<file path="config.mk">
export PLATFORM = ihp-sg13g2
export DESIGN_NAME = cdb_arbiter
export DESIGN_NICKNAME = d
export VERILOG_FILES = /design/src/rtl/cdb_arbiter.sv
export SDC_FILE = /design/constraint.sdc
export NUM_CORES = 1
export LEC_CHECK = 0
export BUFFER_PORTS_ARGS = -buffer_cell sg13g2_buf_1
export CAP_MARGIN = 20
export CORE_AREA = 20 20 111 114
export CTS_BUF_LIST = sg13g2_buf_4 sg13g2_buf_8
export DETAILED_ROUTE_END_ITERATION = 16
export DIE_AREA = 0 0 131 134
export GPL_TIMING_DRIVEN = 0
export PLACE_DENSITY = 0.68
export SLEW_MARGIN = 5
export SYNTH_ARGS = -nofsm -noshare
export SYNTH_HDL_FRONTEND = slang
export SYNTH_SLANG_ARGS = --single-unit
</file>
<file path="constraint.sdc">
create_clock -name clk1 -period 1.7 [get_ports clk1]
set_input_delay 0.34 -clock clk1 [delete_from_list [all_inputs] [get_ports clk1]]
set_output_delay 0.34 -clock clk1 [all_outputs]
set_load 0.005 [all_outputs]
</file>
<file path="src/rtl/cdb_arbiter.sv">
// Common Data Bus arbiter: one grant per cycle, registered broadcast.
// Optional round-robin with starvation priority under TOMASULO_CDB_RR_EN.
module cdb_arbiter #(
  parameter int NREQ       = 3,
  parameter int TAG_W      = 3,
  parameter int DATA_W     = 16,
  parameter int STARVE_LIM = 4
) (
  input  logic                   clk1,
  input  logic                   rst_n,
  input  logic [NREQ-1:0]        req_valid,
  input  logic [NREQ*TAG_W-1:0]  req_tag,
  input  logic [NREQ*DATA_W-1:0] req_data,
  output logic [NREQ-1:0]        req_ready,
  input  logic                   flush,
  output logic                   cdb_valid,
  output logic [TAG_W-1:0]       cdb_tag,
  output logic [DATA_W-1:0]      cdb_data,
  output logic [1:0]             cdb_src,
  output logic [NREQ-1:0]        starve
);

  logic [1:0] ptr;
  logic [1:0] sel;
  logic       hit;
  logic       take;
  logic [2:0] s;
  logic [2:0] cnt [NREQ];

  assign take = hit & ~flush & rst_n;

  // Starve flag is a decode of the registered wait counter
  always_comb begin
    starve = '0;
    for (int i = 0; i < NREQ; i++)
      starve[i] = (cnt[i] == 3'(STARVE_LIM));
  end

  // Pick grantee: starved requesters first (RR only), then any valid
  always_comb begin
    hit = 1'b0;
    sel = '0;
    s   = '0;
`ifdef TOMASULO_CDB_RR_EN
    for (int k = 0; k < NREQ; k++) begin
      s = {1'b0, ptr} + 3'(k);
      if (s >= 3'(NREQ)) s = s - 3'(NREQ);
      if (!hit && req_valid[s[1:0]] && starve[s[1:0]]) begin
        hit = 1'b1;
        sel = s[1:0];
      end
    end
`endif
    for (int k = 0; k < NREQ; k++) begin
      s = {1'b0, ptr} + 3'(k);
      if (s >= 3'(NREQ)) s = s - 3'(NREQ);
      if (!hit && req_valid[s[1:0]]) begin
        hit = 1'b1;
        sel = s[1:0];
      end
    end
  end

  // One-hot grant, suppressed during flush and reset
  always_comb begin
    req_ready = '0;
    if (take) req_ready[sel] = 1'b1;
  end

`ifdef TOMASULO_CDB_RR_EN
  logic [2:0] nxt;

  // Pointer moves just past the grantee
  always_comb begin
    nxt = {1'b0, sel} + 3'd1;
    if (nxt >= 3'(NREQ)) nxt = '0;
  end

  // Round-robin pointer register
  always_ff @(posedge clk1 or negedge rst_n) begin
    if (!rst_n)    ptr <= '0;
    else if (take) ptr <= nxt[1:0];
  end
`else
  assign ptr = '0;
`endif

  // Registered broadcast; payload holds when idle
  always_ff @(posedge clk1 or negedge rst_n) begin
    if (!rst_n) begin
      cdb_valid <= 1'b0;
      cdb_tag   <= '0;
      cdb_data  <= '0;
      cdb_src   <= '0;
    end else if (take) begin
      cdb_valid <= 1'b1;
      cdb_tag   <= req_tag[int'(sel)*TAG_W +: TAG_W];
      cdb_data  <= req_data[int'(sel)*DATA_W +: DATA_W];
      cdb_src   <= sel;
    end else begin
      cdb_valid <= 1'b0;
    end
  end

  // Saturating wait counters; cleared by grant, idle or flush
  always_ff @(posedge clk1 or negedge rst_n) begin
    if (!rst_n) begin
      for (int i = 0; i < NREQ; i++) cnt[i] <= '0;
    end else begin
      for (int i = 0; i < NREQ; i++) begin
        if (flush || !req_valid[i] || req_ready[i])
          cnt[i] <= '0;
        else if (cnt[i] < 3'(STARVE_LIM))
          cnt[i] <= cnt[i] + 3'd1;
      end
    end
  end

endmodule

</file>
<file path="ihp-sg13g2_excerpts/config.mk">
# Excerpt of ihp-sg13g2/config.mk
# A value set with ?= is a default, which the design's own settings replace.
export DONT_USE_CELLS += \
sg13g2_lgcp_1 \
sg13g2_sighold \
sg13g2_slgcp_1 \
sg13g2_dfrbp_2
export MIN_ROUTING_LAYER    ?= Metal2
export MAX_ROUTING_LAYER    ?= Metal5
</file>
<file path="ihp-sg13g2_excerpts/tech.lef">
# Excerpt of ihp-sg13g2/lef/sg13g2_tech.lef
LAYER Metal1
  TYPE ROUTING ;
  DIRECTION HORIZONTAL ;
  PITCH 0.42 ;
  WIDTH 0.16 ;
END Metal1
LAYER Metal2
  TYPE ROUTING ;
  DIRECTION VERTICAL ;
  PITCH 0.48 ;
  WIDTH 0.20 ;
END Metal2
LAYER Metal3
  TYPE ROUTING ;
  DIRECTION HORIZONTAL ;
  PITCH 0.42 ;
  WIDTH 0.20 ;
END Metal3
LAYER Metal4
  TYPE ROUTING ;
  DIRECTION VERTICAL ;
  PITCH 0.48 ;
  WIDTH 0.20 ;
END Metal4
LAYER Metal5
  TYPE ROUTING ;
  DIRECTION HORIZONTAL ;
  PITCH 0.42 ;
  WIDTH 0.20 ;
END Metal5
# Excerpt of ihp-sg13g2/lef/sg13g2_stdcell.lef
SITE CoreSite
  CLASS CORE ;
  SIZE 0.48 BY 3.78 ;
END CoreSite
</file>
<file path="ihp-sg13g2_excerpts/setRC.tcl">
# Excerpt of ihp-sg13g2/setRC.tcl
# Resistance in kohm and capacitance in pF, per um of wire. Final timing uses extracted values instead.
set_layer_rc -layer Metal2 -resistance 2.53519E-03 -capacitance 1.69121E-04
set_layer_rc -layer Metal3 -resistance 1.54329E-03 -capacitance 1.82832E-04
set_layer_rc -layer Metal4 -resistance 6.31424E-04 -capacitance 1.66454E-04
set_layer_rc -layer Metal5 -resistance 6.84051E-04 -capacitance 8.57431E-05
set_wire_rc -signal -resistance 2.07259E-03 -capacitance 1.73072E-04
set_wire_rc -clock -resistance 2.48603E-03 -capacitance 1.44812E-04
</file>
<file path="ihp-sg13g2_excerpts/cells.lib">
/* Parts of the Liberty data used for synthesis and timing (excerpt, values as in the source).
   Cells: for some kinds of gate, the type with the most instances after synthesis of the first run.
   It also covers part of the worst setup path after layout of the first run. Delay tables are given
   for some arcs of that path. Further tables are examples, with their first few index points only.
   Everything else is left out. */
/* ihp-sg13g2/lib/sg13g2_stdcell_typ_1p20V_25C.lib */
library (sg13g2_stdcell_typ_1p20V_25C) {
  delay_model : table_lookup;
  capacitive_load_unit (1,pf);
  leakage_power_unit : "1pW";
  time_unit : "1ns";
  voltage_unit : "1V";
  nom_temperature : 25;
  nom_voltage : 1.2;
  operating_conditions (sg13g2_stdcell_typ_1p20V_25C) {
    process : 1;
    temperature : 25;
    voltage : 1.2;
  }
  lu_table_template (TIMING_DELAY_7x7ds1) {
    variable_1 : input_net_transition;
    variable_2 : total_output_net_capacitance;
  }
  power_lut_template (passive_POWER_7x1ds1) {
    variable_1 : input_transition_time;
  }
  cell (sg13g2_a21oi_1) {
    area : 9.072;
    cell_leakage_power : 114.477;
    pin (Y) {
      direction : "output";
      function : "!((A1*A2)+B1)";
    }
    pin (A1) {
      direction : "input";
      capacitance : 0.00301392;
    }
    pin (A2) {
      direction : "input";
      capacitance : 0.00304949;
    }
    pin (B1) {
      direction : "input";
      capacitance : 0.00287829;
    }
  }
  cell (sg13g2_buf_1) {
    area : 7.2576;
    pin (X) {
      direction : "output";
      function : "A";
      timing () {
        related_pin : "A";
        timing_sense : positive_unate;
        timing_type : combinational;
        cell_rise (TIMING_DELAY_7x7ds1) {
          index_1 ("0.0186, 0.0966, 0.174, 0.3294, 0.6408, 1.263, 2.5074");
          index_2 ("0.001, 0.0234, 0.039, 0.0648, 0.108, 0.18, 0.3");
          values ( \
            "0.0497009, 0.115315, 0.158891, 0.230819, 0.350969, 0.551218, 0.884669", \
            "0.0829743, 0.149228, 0.192875, 0.26469, 0.385024, 0.585176, 0.91895", \
            "0.103788, 0.170779, 0.214343, 0.286279, 0.406452, 0.606907, 0.940268", \
            "0.132908, 0.202704, 0.246186, 0.317797, 0.437829, 0.63809, 0.971759", \
            "0.172056, 0.249008, 0.292117, 0.363637, 0.483223, 0.683356, 1.01661", \
            "0.224761, 0.315172, 0.358203, 0.429152, 0.5489, 0.747993, 1.08054", \
            "0.295565, 0.406667, 0.45348, 0.525325, 0.64542, 0.845755, 1.1786" \
          );
        }
      }
    }
    pin (A) {
      direction : "input";
      capacitance : 0.00226339;
    }
  }
  cell (sg13g2_dfrbpq_1) {
    area : 48.9888;
    cell_leakage_power : 510.516;
    pin (Q) {
      direction : "output";
      function : "IQ";
    }
    pin (CLK) {
      direction : "input";
      capacitance : 0.00276968;
      internal_power () {
        rise_power (passive_POWER_7x1ds1) {
          index_1 ("0.0186, 0.0966, 0.174");
          values ( \
            "0.0110468, 0.0106605, 0.0106869" \
          );
        }
      }
    }
    pin (D) {
      direction : "input";
      capacitance : 0.00141962;
    }
    pin (RESET_B) {
      direction : "input";
      capacitance : 0.00508666;
    }
    ff (IQ,IQN) {
      clear : "RESET_B'";
      clocked_on : "CLK";
      next_state : "D";
    }
  }
  cell (sg13g2_nand2b_1) {
    area : 9.072;
    cell_leakage_power : 128.618;
    pin (Y) {
      direction : "output";
      function : "!(!A_N*B)";
    }
    pin (A_N) {
      direction : "input";
      capacitance : 0.00224218;
    }
    pin (B) {
      direction : "input";
      capacitance : 0.00302537;
    }
  }
  cell (sg13g2_nand2b_2) {
    area : 14.5152;
    pin (Y) {
      direction : "output";
      function : "!(!A_N*B)";
      timing () {
        related_pin : "B";
        timing_sense : negative_unate;
        timing_type : combinational;
        cell_fall (TIMING_DELAY_7x7ds1) {
          index_1 ("0.0186, 0.0966, 0.174, 0.3294, 0.6408, 1.263, 2.5074");
          index_2 ("0.001, 0.0468, 0.078, 0.1296, 0.216, 0.36, 0.6");
          values ( \
            "0.0274965, 0.129096, 0.195818, 0.305778, 0.489816, 0.795967, 1.30659", \
            "0.0485484, 0.170376, 0.237851, 0.348011, 0.532262, 0.838785, 1.34963", \
            "0.0602434, 0.206255, 0.277839, 0.389677, 0.573805, 0.880281, 1.39175", \
            "0.0761152, 0.262702, 0.346226, 0.467526, 0.655995, 0.963397, 1.47363", \
            "0.099079, 0.347005, 0.453088, 0.598841, 0.810331, 1.13004, 1.64208", \
            "0.131598, 0.468002, 0.607383, 0.796731, 1.05601, 1.42521, 1.97253", \
            "0.178514, 0.631787, 0.824381, 1.07649, 1.41881, 1.88333, 2.53376" \
          );
        }
      }
    }
    pin (A_N) {
      direction : "input";
      capacitance : 0.00219968;
    }
    pin (B) {
      direction : "input";
      capacitance : 0.00561566;
    }
  }
  cell (sg13g2_nor4_1) {
    area : 10.8864;
    pin (Y) {
      direction : "output";
      function : "!(A+B+C+D)";
      timing () {
        related_pin : "D";
        timing_sense : negative_unate;
        timing_type : combinational;
        cell_rise (TIMING_DELAY_7x7ds1) {
          index_1 ("0.0186, 0.0966, 0.174, 0.3294, 0.6408, 1.263, 2.5074");
          index_2 ("0.001, 0.0234, 0.039, 0.0648, 0.108, 0.18, 0.3");
          values ( \
            "0.0712824, 0.340684, 0.524092, 0.827121, 1.33399, 2.17858, 3.58569", \
            "0.0957404, 0.36616, 0.550425, 0.854404, 1.36177, 2.2068, 3.61504", \
            "0.114737, 0.393262, 0.577371, 0.881373, 1.38924, 2.23396, 3.64324", \
            "0.142229, 0.450934, 0.636209, 0.939482, 1.44672, 2.29249, 3.70033", \
            "0.181979, 0.553765, 0.752806, 1.06226, 1.56895, 2.41377, 3.82111", \
            "0.239627, 0.705366, 0.941185, 1.28362, 1.81035, 2.65385, 4.05714", \
            "0.326447, 0.919395, 1.21411, 1.62979, 2.23262, 3.13332, 4.55137" \
          );
        }
      }
    }
    pin (A) {
      direction : "input";
      capacitance : 0.00298675;
    }
    pin (B) {
      direction : "input";
      capacitance : 0.003003;
    }
    pin (C) {
      direction : "input";
      capacitance : 0.00297233;
    }
    pin (D) {
      direction : "input";
      capacitance : 0.00283259;
    }
  }
  cell (sg13g2_o21ai_1) {
    area : 9.072;
    cell_leakage_power : 126.64;
    pin (Y) {
      direction : "output";
      function : "!((A1+A2)*B1)";
    }
    pin (A1) {
      direction : "input";
      capacitance : 0.00337155;
    }
    pin (A2) {
      direction : "input";
      capacitance : 0.0033406;
    }
    pin (B1) {
      direction : "input";
      capacitance : 0.00320963;
    }
  }
}
</file>
* Word-level counts from Yosys, hierarchy flattened *
Index checks and enable logic that the tools add are counted.

word-level totals
  bits in registers = 31
  output and inout port bits = 28

operators by class
  $add $sub $neg = 3
  multiply operators = 1
  magnitude comparators = 5
  eq/ne operators = 3
  shift operators = 2
  mux-type cells = 15
  bitwise gates (word level) = 3
  reduce and logical (&&, ||, !) cells = 17

operator list
  operator                                                           number
  variable part select 48 x 7 -> 16 bit                              1
  two-way mux 3 bit                                                  7
  adder 3 x 1 -> 3 bit, second input constant                        3
  equality test 3 bit, second input constant                         3
  less-than comparator 3 bit, second input constant                  3
  variable part select 9 x 5 -> 3 bit                                1
  logical OR 1 bit                                                   6
  two-way mux 1 bit                                                  6
  nonzero test 2 bit                                                 3
  zero test 1 bit                                                    5
  multiplier 2 x 2 -> 4 bit, second input constant                   1
  logical AND 1 bit                                                  3
  less-than comparator 2 x 3 -> 1 bit, second input constant         1
  AND 1 bit                                                          2
  demux 1 bit (select 2 bit)                                         1
  greater-or-equal comparator 2 x 1 -> 1 bit, second input constant  1
  two-way mux 2 bit                                                  1
  NOT 1 bit                                                          1

* Depth between registers and ports, before layout *
Gate-level depths: netlist of the first run.

  word-level depth = 14
  depth in mapped cells = 8

* Worst setup path after synthesis of the first run *
OpenSTA, ideal clock, no wires.

  path kind = input-to-output
  start point = input req_valid[1]
  end point = output req_ready[2]
  arrival time = 0.692 ns
  data required time = 1.360 ns
  setup slack = 0.668 ns
  stages = 3
  path buffers = 2
  cell sequence = buf_8 > buf_4 > nor4_1

between the ends
  word-level cells in the longest chain between the ends = 10
  elaborated cells between the ends (all ways) = 15
  those cells by class = order compare (2); mux (7); bitwise (2); reduce/logical (4)

RTL lines
  item                                                                                                                     line  source
  start: declaration                                                                                                       11    input logic [NREQ-1:0] req_valid,
  logical AND 1 bit (*)                                                                                                    57    if (!hit && req_valid[s[1:0]]) begin
  two-way mux 1 bit                                                                                                        57
  zero test 1 bit                                                                                                          57
  logical AND 1 bit                                                                                                        57
  two-way mux 2 bit                                                                                                        57
  less-than comparator 2 x 3 -> 1 bit (implied by the code) or greater-or-equal comparator 2 x 1 -> 1 bit (tied branches)  67    if (take) req_ready[sel] = 1'b1;
  logical AND 1 bit (implied by the code)                                                                                  67
  two-way mux 1 bit (implied by the code)                                                                                  67
  demux 1 bit (select 2 bit)                                                                                               67
  two-way mux 3 bit (*)                                                                                                    67
  end: declaration                                                                                                         14    output logic [NREQ-1:0] req_ready,

Mark *: on every way between the ends. The rest lies on a longest branch, timed or not.

* Worst setup path in the final report of the first run *
  start point = input rst_n
  end point = output req_ready[2]

between the ends
  word-level cells in the longest chain between the ends = 2

RTL lines
  item                line  source
  start: declaration  10    input logic rst_n,
  AND 1 bit           30    assign take = hit & ~flush & rst_n;
  two-way mux 3 bit   67

No other way between the ends.

* Use of the excerpt's cells after synthesis of the first run *
instances and area
  cell type                      number  total area (um^2)
  nand2b_1                       42      381.0
  o21ai_1                        38      344.7
  dfrbpq_1                       31      1,518.7
  a21oi_1                        23      208.7
  buf_1                          3       21.8
  nand2b_2                       1       14.5
  nor4_1                         1       10.9
  types not in the excerpt (17)  65      718.5
  all cells                      204     3,218.7

* Worst setup path after layout of the first run, arc by arc *
Extracted parasitics: loads include the wires, and delays are computed at the effective capacitance, not at the whole load.

start of the path
  path kind = input-to-output
  arrival at the input port = 0.3400 ns

arcs
  cell type  pins    edge in and out  input wire delay (ns)  slew at the input (ns)  load (pF)  arc delay (ns)
  buf_1      A -> X  rise -> rise     0.0000                 0.0001                  0.0026     0.0464
  buf_1      A -> X  rise -> rise     0.0000                 0.0198                  0.0284     0.1292
  buf_1      A -> X  rise -> rise     0.0011                 0.1215                  0.0449     0.2160
  nand2b_2   B -> Y  rise -> fall     0.0003                 0.1879                  0.0152     0.1080
  nor4_1     D -> Y  fall -> rise     0.0002                 0.0816                  0.0116     0.2182
  buf_1      A -> X  rise -> rise     0.0002                 0.2459                  0.0088     0.1409

at the end point
  arrival time = 1.2005 ns
  data required time = 1.3600 ns
  setup slack = 0.1595 ns

==> impl_metrics.yaml, run 1 <==
timing:
  finalSetupViolations: 0
  tightest_slew_ns: 0.2459
  achievable-frequency_ghz: 0.6491
  fin_crit_ns: 1.541
  skew_ns: 0.002236
  hold_viol_final: 0
  fanout_violations: 0
  slew_viol_final: 0
  final.period_utilization_pct: 90.62
  hold_slack_ns: 0.2810
  setup_repair_after_global_routing_missed_its_margin: "no"
  timing.max_slew.rel_slack_pct: 90.19
floorplan:
  full_die_area_mm2: 0.01755
  initial_core_util_pct: 39.11
  die_w_um: 131
  fp.dieH_um: 134
  tap_cells: 0
  boundaryPins: 91
  placement_rows: 24
  fp.coreArea_mm2: 0.008230
global_routing:
  globalRoute.totalOverflow: 0
  via_count_of_the_first_global_routing_pass: 1785
  grt_pass1_wl_um: 12300
  initial_antenna_violation_count: 0
  pin_count_of_the_biggest_net_entering_global_routing: 9
  grt.total_usage_pct: 6.685
power:
  p_seq_share_pct: 64.3
  switching_share_pct: 18.68
  power_dissipated_by_switching_net_loads_mw: 0.3224
  p_int_mw: 1.404
  cellPowerDensity_mw_per_mm2: 418.6
  p_leak_nw: 271.5
  comb_power_share_pct: 14.4
  fin_total_pwr_mw: 1.726
  clkPwrFrac_pct: 21.3
  vdd_drop_max_mv: 2.597
logic_synthesis:
  synth.largest_area_cell: "dfrbpq_1"
  synth_cell_type_count: 24
  syn_area_per_cell_um2: 15.78
  synth_flop_cell: "dfrbpq_1"
  syn_area_mm2: 0.003219
  synth_common_cells: "nand2b_1, o21ai_1, dfrbpq_1, a21oi_1, nand2_1"
  synth.top_cell.area_share_pct: 47.18
  cell_with_the_most_instances_after_synthesis: "nand2b_1"
  syn-num-nets: 267
  synth_area_leaders: "dfrbpq_1, nand2b_1, o21ai_1"
  syn-instance-count: 204
  synth_seq_cells: 31
  seq_area_frac_synth_pct: 47.18
  yosys_warning_total: 1
critical_path:
  timing.critical_path.required_ns: 1.36
  origin_of_the_worst_setup_path: "rst_n"
  cp_max_fo: 8
  criticalPathCategory: "in -> out"
  startpoint_type: "input port"
  r2r_start: "cnt[3]"
  setup.worst_path.end_class: "primary output"
  timing.critical_path.arrival_ns: 1.20
final_layout:
  finalNonFillerCells: 320
  insertedDiodeCount: 0
  layout-drive-gt1-share_pct: 8.125
  area.sequential_mm2: 0.001519
  area_used_by_multi_input_combinational_logic_mm2: 0.001401
  final_nets: 384
  layout_area_growth_over_synthesis_pct: 28.13
  final.fill_count: 517
outcome:
  status: "finished, final reports clean"
placement:
  rd_place_congestion: 0.5755
  place_inst: 310
  buffer_ports.inserted: 88
  final_hpwl_from_detailed_placement_um: 6970
route:
  drt_wl_total_um: 8162
  antenna_violating_nets_post_route: 0
  metal2Wirelength_um: 4392
  drt_pass_1_iters: 4
  avgRoutedWirePerCell_um: 25.51
  routed-wl-metal4_um: 148
  route.top_layer_used: "Metal4"
  route.vias.total: 1693
  wl_metal3_um: 3621
  dr.first_iter.drc_count: 79
  drc_errors: 0
  post_drt_via_cell_ratio: 5.291
clocking:
  postCtsResizedCells: 0
  post_cts.repair.setup_buffers: 0
  tritoncts_clock_tree: "done"
  cts.reportedPaths.clkPinSlew_ns: 0.04
  clockRootBuffer: "buf_4"
  h-tree-depth: 3
  cts_hold_repair.buffers: 0
  cts_max_path_buffers: 2
  insertion_delay_ns: 0.22
  numCtsBuffers: 9
  cts.sinks: 31
hold_path:
  timing.hold.worst.class: "reg -> reg"
  worst_min_path_start: "cdb_tag[2]"
flow_run:
  cap_viol_max_count: 0
-- state kept, by name, indices dropped and copies added (netlist names) --
register,cells
cnt,9
cdb_tag,3
cdb_data,16
cdb_src,2
cdb_valid,1
-- cells in the final DEF (no fill, tap or decap), drive strengths merged, types with 2 or more instances in the layout --
cell and count:
a21o 4, a21oi 24, and2 2, and3 2, buf 129, dfrbpq 31, inv 7, nand2 21
nand2b 43, nor2 4, nor2b 6, nor3 5, o21ai 38, xnor2 3
-- critical path: stages --
cell and delay, ns:
buf_1 0.05, buf_1 0.13, buf_1 0.22, nand2b_2 0.11, nor4_1 0.22, buf_1 0.14
-- final cells by class --
| type | count | area share (%) |
|---|---|---|
| sequential | 31 | 36.82 |
| inverter | 6 | 1.232 |
| clock inverter | 1 | 0.1320 |
| timing repair buffer | 106 | 18.65 |
| clock buffer | 9 | 3.168 |
| multi-input combinational | 153 | 33.96 |
| buffer | 14 | 6.027 |
-- worst paths after layout --
kind | slack (ns) | end | depth (start not counted)
min | 0.28 | cdb_tag[2] | 2
min reg2reg | 0.28 | cdb_tag[2] | 2
min in group asynchronous | 0.60 | cnt[3] | 3
max | 0.16 | req_ready[2] | 6
max in group asynchronous | 0.97 | cdb_data[10] | 3
max reg2reg | 1.07 | cnt[4] | 3
-- cells by family (layout without fill, tap and decap cells) --
kind of cell | count (synthesis) | count (layout) | share of synthesized area, %
xor gates and xnor gates | 3 | 3 | 1.353
and+or+nand+nor | 84 | 84 | 22.94
buffers and inverters | 20 | 136 | 9.301
DFF | 31 | 31 | 47.18
AOI/OAI and AO/OA | 66 | 66 | 19.22
-- through the flow --
step | instance area [um2] | util [%] | worst slack, ns | TNS (ns)
after global placement | 3857 | 46.87 | -0.3168 | -4.783
final | 4124 | 50.11 | 0.1595 | 0
after detailed placement | 3988 | 48.46 | 0.005877 | 0
after global routing | 4124 | 50.11 | 0.02108 | 0
after floorplan | 3219 | - | 0.6678 | 0
after CTS | 4124 | 50.11 | 0.1124 | 0
-- routing by layer --
metal   track usage (%)  up-vias
Metal5                0        -
Metal4                0        0
Metal3            10.25       20
Metal2            17.52      738
Metal1                -      935
-- power by group through the flow --
stage / logic, mW / clock network (mW) / registers (mW)
after floorplan: 0.125 / 0 / 1.12
after global placement: 0.239 / 0 / 1.12
after global routing: 0.279 / 0.413 / 1.12
after detailed placement: 0.254 / 0 / 1.12
after CTS: 0.254 / 0.384 / 1.11
final: 0.248 / 0.368 / 1.11
(Power assumes the default switching activity.)
==> run 2: changes to the inputs <==
--- a/config.mk
+++ b/config.mk
@@ -5,14 +5,16 @@
 export SDC_FILE = /design/constraint.sdc
 export NUM_CORES = 1
 export LEC_CHECK = 0
+export ABC_AREA = 1
+export ABC_CLOCK_PERIOD_IN_PS = 1900
 export BUFFER_PORTS_ARGS = -buffer_cell sg13g2_buf_1
 export CAP_MARGIN = 20
-export CORE_AREA = 20 20 111 114
+export CORE_AREA = 20 20 113 116
 export CTS_BUF_LIST = sg13g2_buf_4 sg13g2_buf_8
 export DETAILED_ROUTE_END_ITERATION = 16
-export DIE_AREA = 0 0 131 134
+export DIE_AREA = 0 0 133 136
 export GPL_TIMING_DRIVEN = 0
-export PLACE_DENSITY = 0.68
+export PLACE_DENSITY = 0.67
 export SLEW_MARGIN = 5
 export SYNTH_ARGS = -nofsm -noshare
 export SYNTH_HDL_FRONTEND = slang
==> constraint.sdc (replaced) <==
create_clock -name clk1 -period 1.9 [get_ports clk1]
set_input_delay 0.38 -clock clk1 [delete_from_list [all_inputs] [get_ports clk1]]
set_output_delay 0.38 -clock clk1 [all_outputs]
set_load 0.005 [all_outputs]
==> run 2 against run 1 <==
Against the previous run: global-route usage up 0.48 points; via count grew 12%; combinational power decreased by 11%; area after synthesis rose by 3.3%; sequential power fell by 9.9%; die area rose by 3.0%; first-iteration DRC count is 33% higher.
==> impl_metrics.yaml, run 2 <==
route:
  avgRoutedWirePerCell_um: 24.80
  antenna_violating_nets_post_route: 0
  drt_pass_1_iters: 4
  drc_errors: 0
  dr.first_iter.drc_count: 105
  route.vias.total: 1904
  post_drt_via_cell_ratio: 5.202
  drt_wl_total_um: 9076
outcome:
  status: "finished, final reports clean"
logic_synthesis:
  syn_area_mm2: 0.003326
  syn-instance-count: 247
  syn_area_per_cell_um2: 13.46
  synth_area_leaders: "dfrbpq_1, nand2_1, nand3_1"
  synth.largest_area_cell: "dfrbpq_1"
  yosys_warning_total: 1
  synth.top_cell.area_share_pct: 45.66
  synth_seq_cells: 31
  synth_flop_cell: "dfrbpq_1"
  seq_area_frac_synth_pct: 45.66
  synth_common_cells: "nand2_1, nand3_1, nor2_1, dfrbpq_1, nor2_2"
  syn-num-nets: 310
  cell_with_the_most_instances_after_synthesis: "nand2_1"
  synth_cell_type_count: 22
critical_path:
  crit_buf_inv: 6
  startpoint_type: "input port"
  crit_chain: "buf_1 > buf_1 > buf_1 > inv_1 > nor2_2 > nand3_1 > inv_1 > buf_1"
  criticalPathCategory: "in -> out"
  crit_path_frequent_cell: "buf_1"
  critical-path-slowest-cell: "buf_1"
  timing.critical_path.arrival_ns: 1.35
  setup.worst_path.end_class: "primary output"
  timing.critical_path.required_ns: 1.52
  cp_max_fo: 8
  critPathTopFamily: "buffers and inverters"
  critical-path-max-stage-delay_ns: 0.25
hold_path:
  timing.hold.worst.class: "reg -> reg"
floorplan:
  placement_rows: 24
  tap_cells: 0
  full_die_area_mm2: 0.01809
  boundaryPins: 91
  fp.coreArea_mm2: 0.008404
  die_w_um: 133
  initial_core_util_pct: 39.57
  fp.dieH_um: 136
flow_run:
  cap_viol_max_count: 0
power:
  cellPowerDensity_mw_per_mm2: 363.1
  p_leak_nw: 267.3
  vdd_drop_max_mv: 3.814
  fin_total_pwr_mw: 1.544
timing:
  setup_repair_after_global_routing_missed_its_margin: "no"
  setup_tns_ns: 0
  finalSetupViolations: 0
  slew_viol_final: 0
  skew_ns: 0.002533
  fin_crit_ns: 1.732
  tightest_slew_ns: 0.2699
  hold_slack_ns: 0.2900
  achievable-frequency_ghz: 0.5774
  fanout_violations: 0
  final.period_utilization_pct: 91.15
  timing.max_slew.rel_slack_pct: 89.24
  hold_viol_final: 0
clocking:
  numCtsBuffers: 9
  cts.sinks: 31
  postCtsResizedCells: 0
  insertion_delay_ns: 0.22
  tritoncts_clock_tree: "done"
  h-tree-depth: 3
  cts_hold_repair.buffers: 0
  post_cts.repair.setup_buffers: 0
  cts.reportedPaths.clkPinSlew_ns: 0.03
  cts_max_path_buffers: 2
  clockRootBuffer: "buf_4"
global_routing:
  initial_antenna_violation_count: 0
  globalRoute.totalOverflow: 0
  grt.total_usage_pct: 7.166
  grt_pass1_wl_um: 13640
  pin_count_of_the_biggest_net_entering_global_routing: 9
  via_count_of_the_first_global_routing_pass: 2032
final_layout:
  layout-drive-gt1-share_pct: 9.563
  reg.largest.list: "cdb_data (16), cnt (9), cdb_tag (3)"
  insertedDiodeCount: 0
  mostFrequentLayoutCells: "buf_1, nand2_1, nand3_1, nor2_1, dfrbpq_1"
  final_nets: 430
  layout_area_growth_over_synthesis_pct: 27.88
  largest_reg_flops: 16
  registers.top_by_ff_count: "cdb_data"
  final_common_cell: "buf_1"
placement:
  final_hpwl_from_detailed_placement_um: 7595
  rd_place_congestion: 0.5557
  buffer_ports.inserted: 90
[run 2: where the power goes]
group | total [mW] | switching (mW) | internal, mW
combinational | 0.220 | 0.120 | 0.100
sequential | 1.00 | 0.0249 | 0.975
clock | 0.324 | 0.149 | 0.174
total | 1.54 | 0.294 | 1.25
[run 2: cell families after synthesis]
logic type / count (synthesis) / share of synthesized area (%)
xor+xnor: 2 / 0.8729
simple gates: 179 / 43.54
buf+inv: 26 / 7.147
compound gates: 9 / 2.780
flops: 31 / 45.66
[run 2: final timing paths]
kind	start	to	slack [ns]	cells past startpoint
max	rst_n	req_ready[2]	0.17	8
min	cdb_data[6]	cdb_data[6]	0.29	2
max in group asynchronous	rst_n	cnt[6]	1.00	3
max reg2reg	cnt[3]	cnt[4]	1.30	3
min in group asynchronous	rst_n	cdb_data[7]	0.53	2
min reg2reg	cdb_data[6]	cdb_data[6]	0.29	2
[run 2: cell type report]
| type | count | area, um2 |
|---|---|---|
| Fill cell | 557 | 4151 |
| Multi-Input combinational cell | 190 | 1569 |
| Sequential cell | 31 | 1519 |
| Timing Repair Buffer | 109 | 791.1 |
| Buffer | 14 | 170.6 |
| Clock buffer | 9 | 130.6 |
| Inverter | 12 | 67.13 |
| Clock inverter | 1 | 5.443 |
[run 2: routing by layer]
metal / GRT usage [%] / wire length, um / vias to the layer above
Metal1: - / - / 1053
Metal2: 17.82 / 4753 / 821
Metal3: 11.49 / 4063 / 30
Metal5: 0 / 0 / -
Metal4: 0.2700 / 258 / 0
[run 2: worst reg2reg max path: stages (launching register included)]
cell and delay [ns]:
dfrbpq_1 0.21, a21oi_1 0.12, a22oi_1 0.07, nor2_1 0.07
[run 2: stage by stage]
step	setup slack [ns]	instance area [um2]	cells	util, %
2_1_floorplan	0.8884	3326	247	-
3_3_place_gp	-0.09554	3979	337	47.34
3_5_place_dp	0.1080	4117	356	48.99
4_1_cts	0.1523	4253	366	50.60
5_1_grt	0.04519	4253	366	50.60
6_report	0.1681	4253	366	50.60
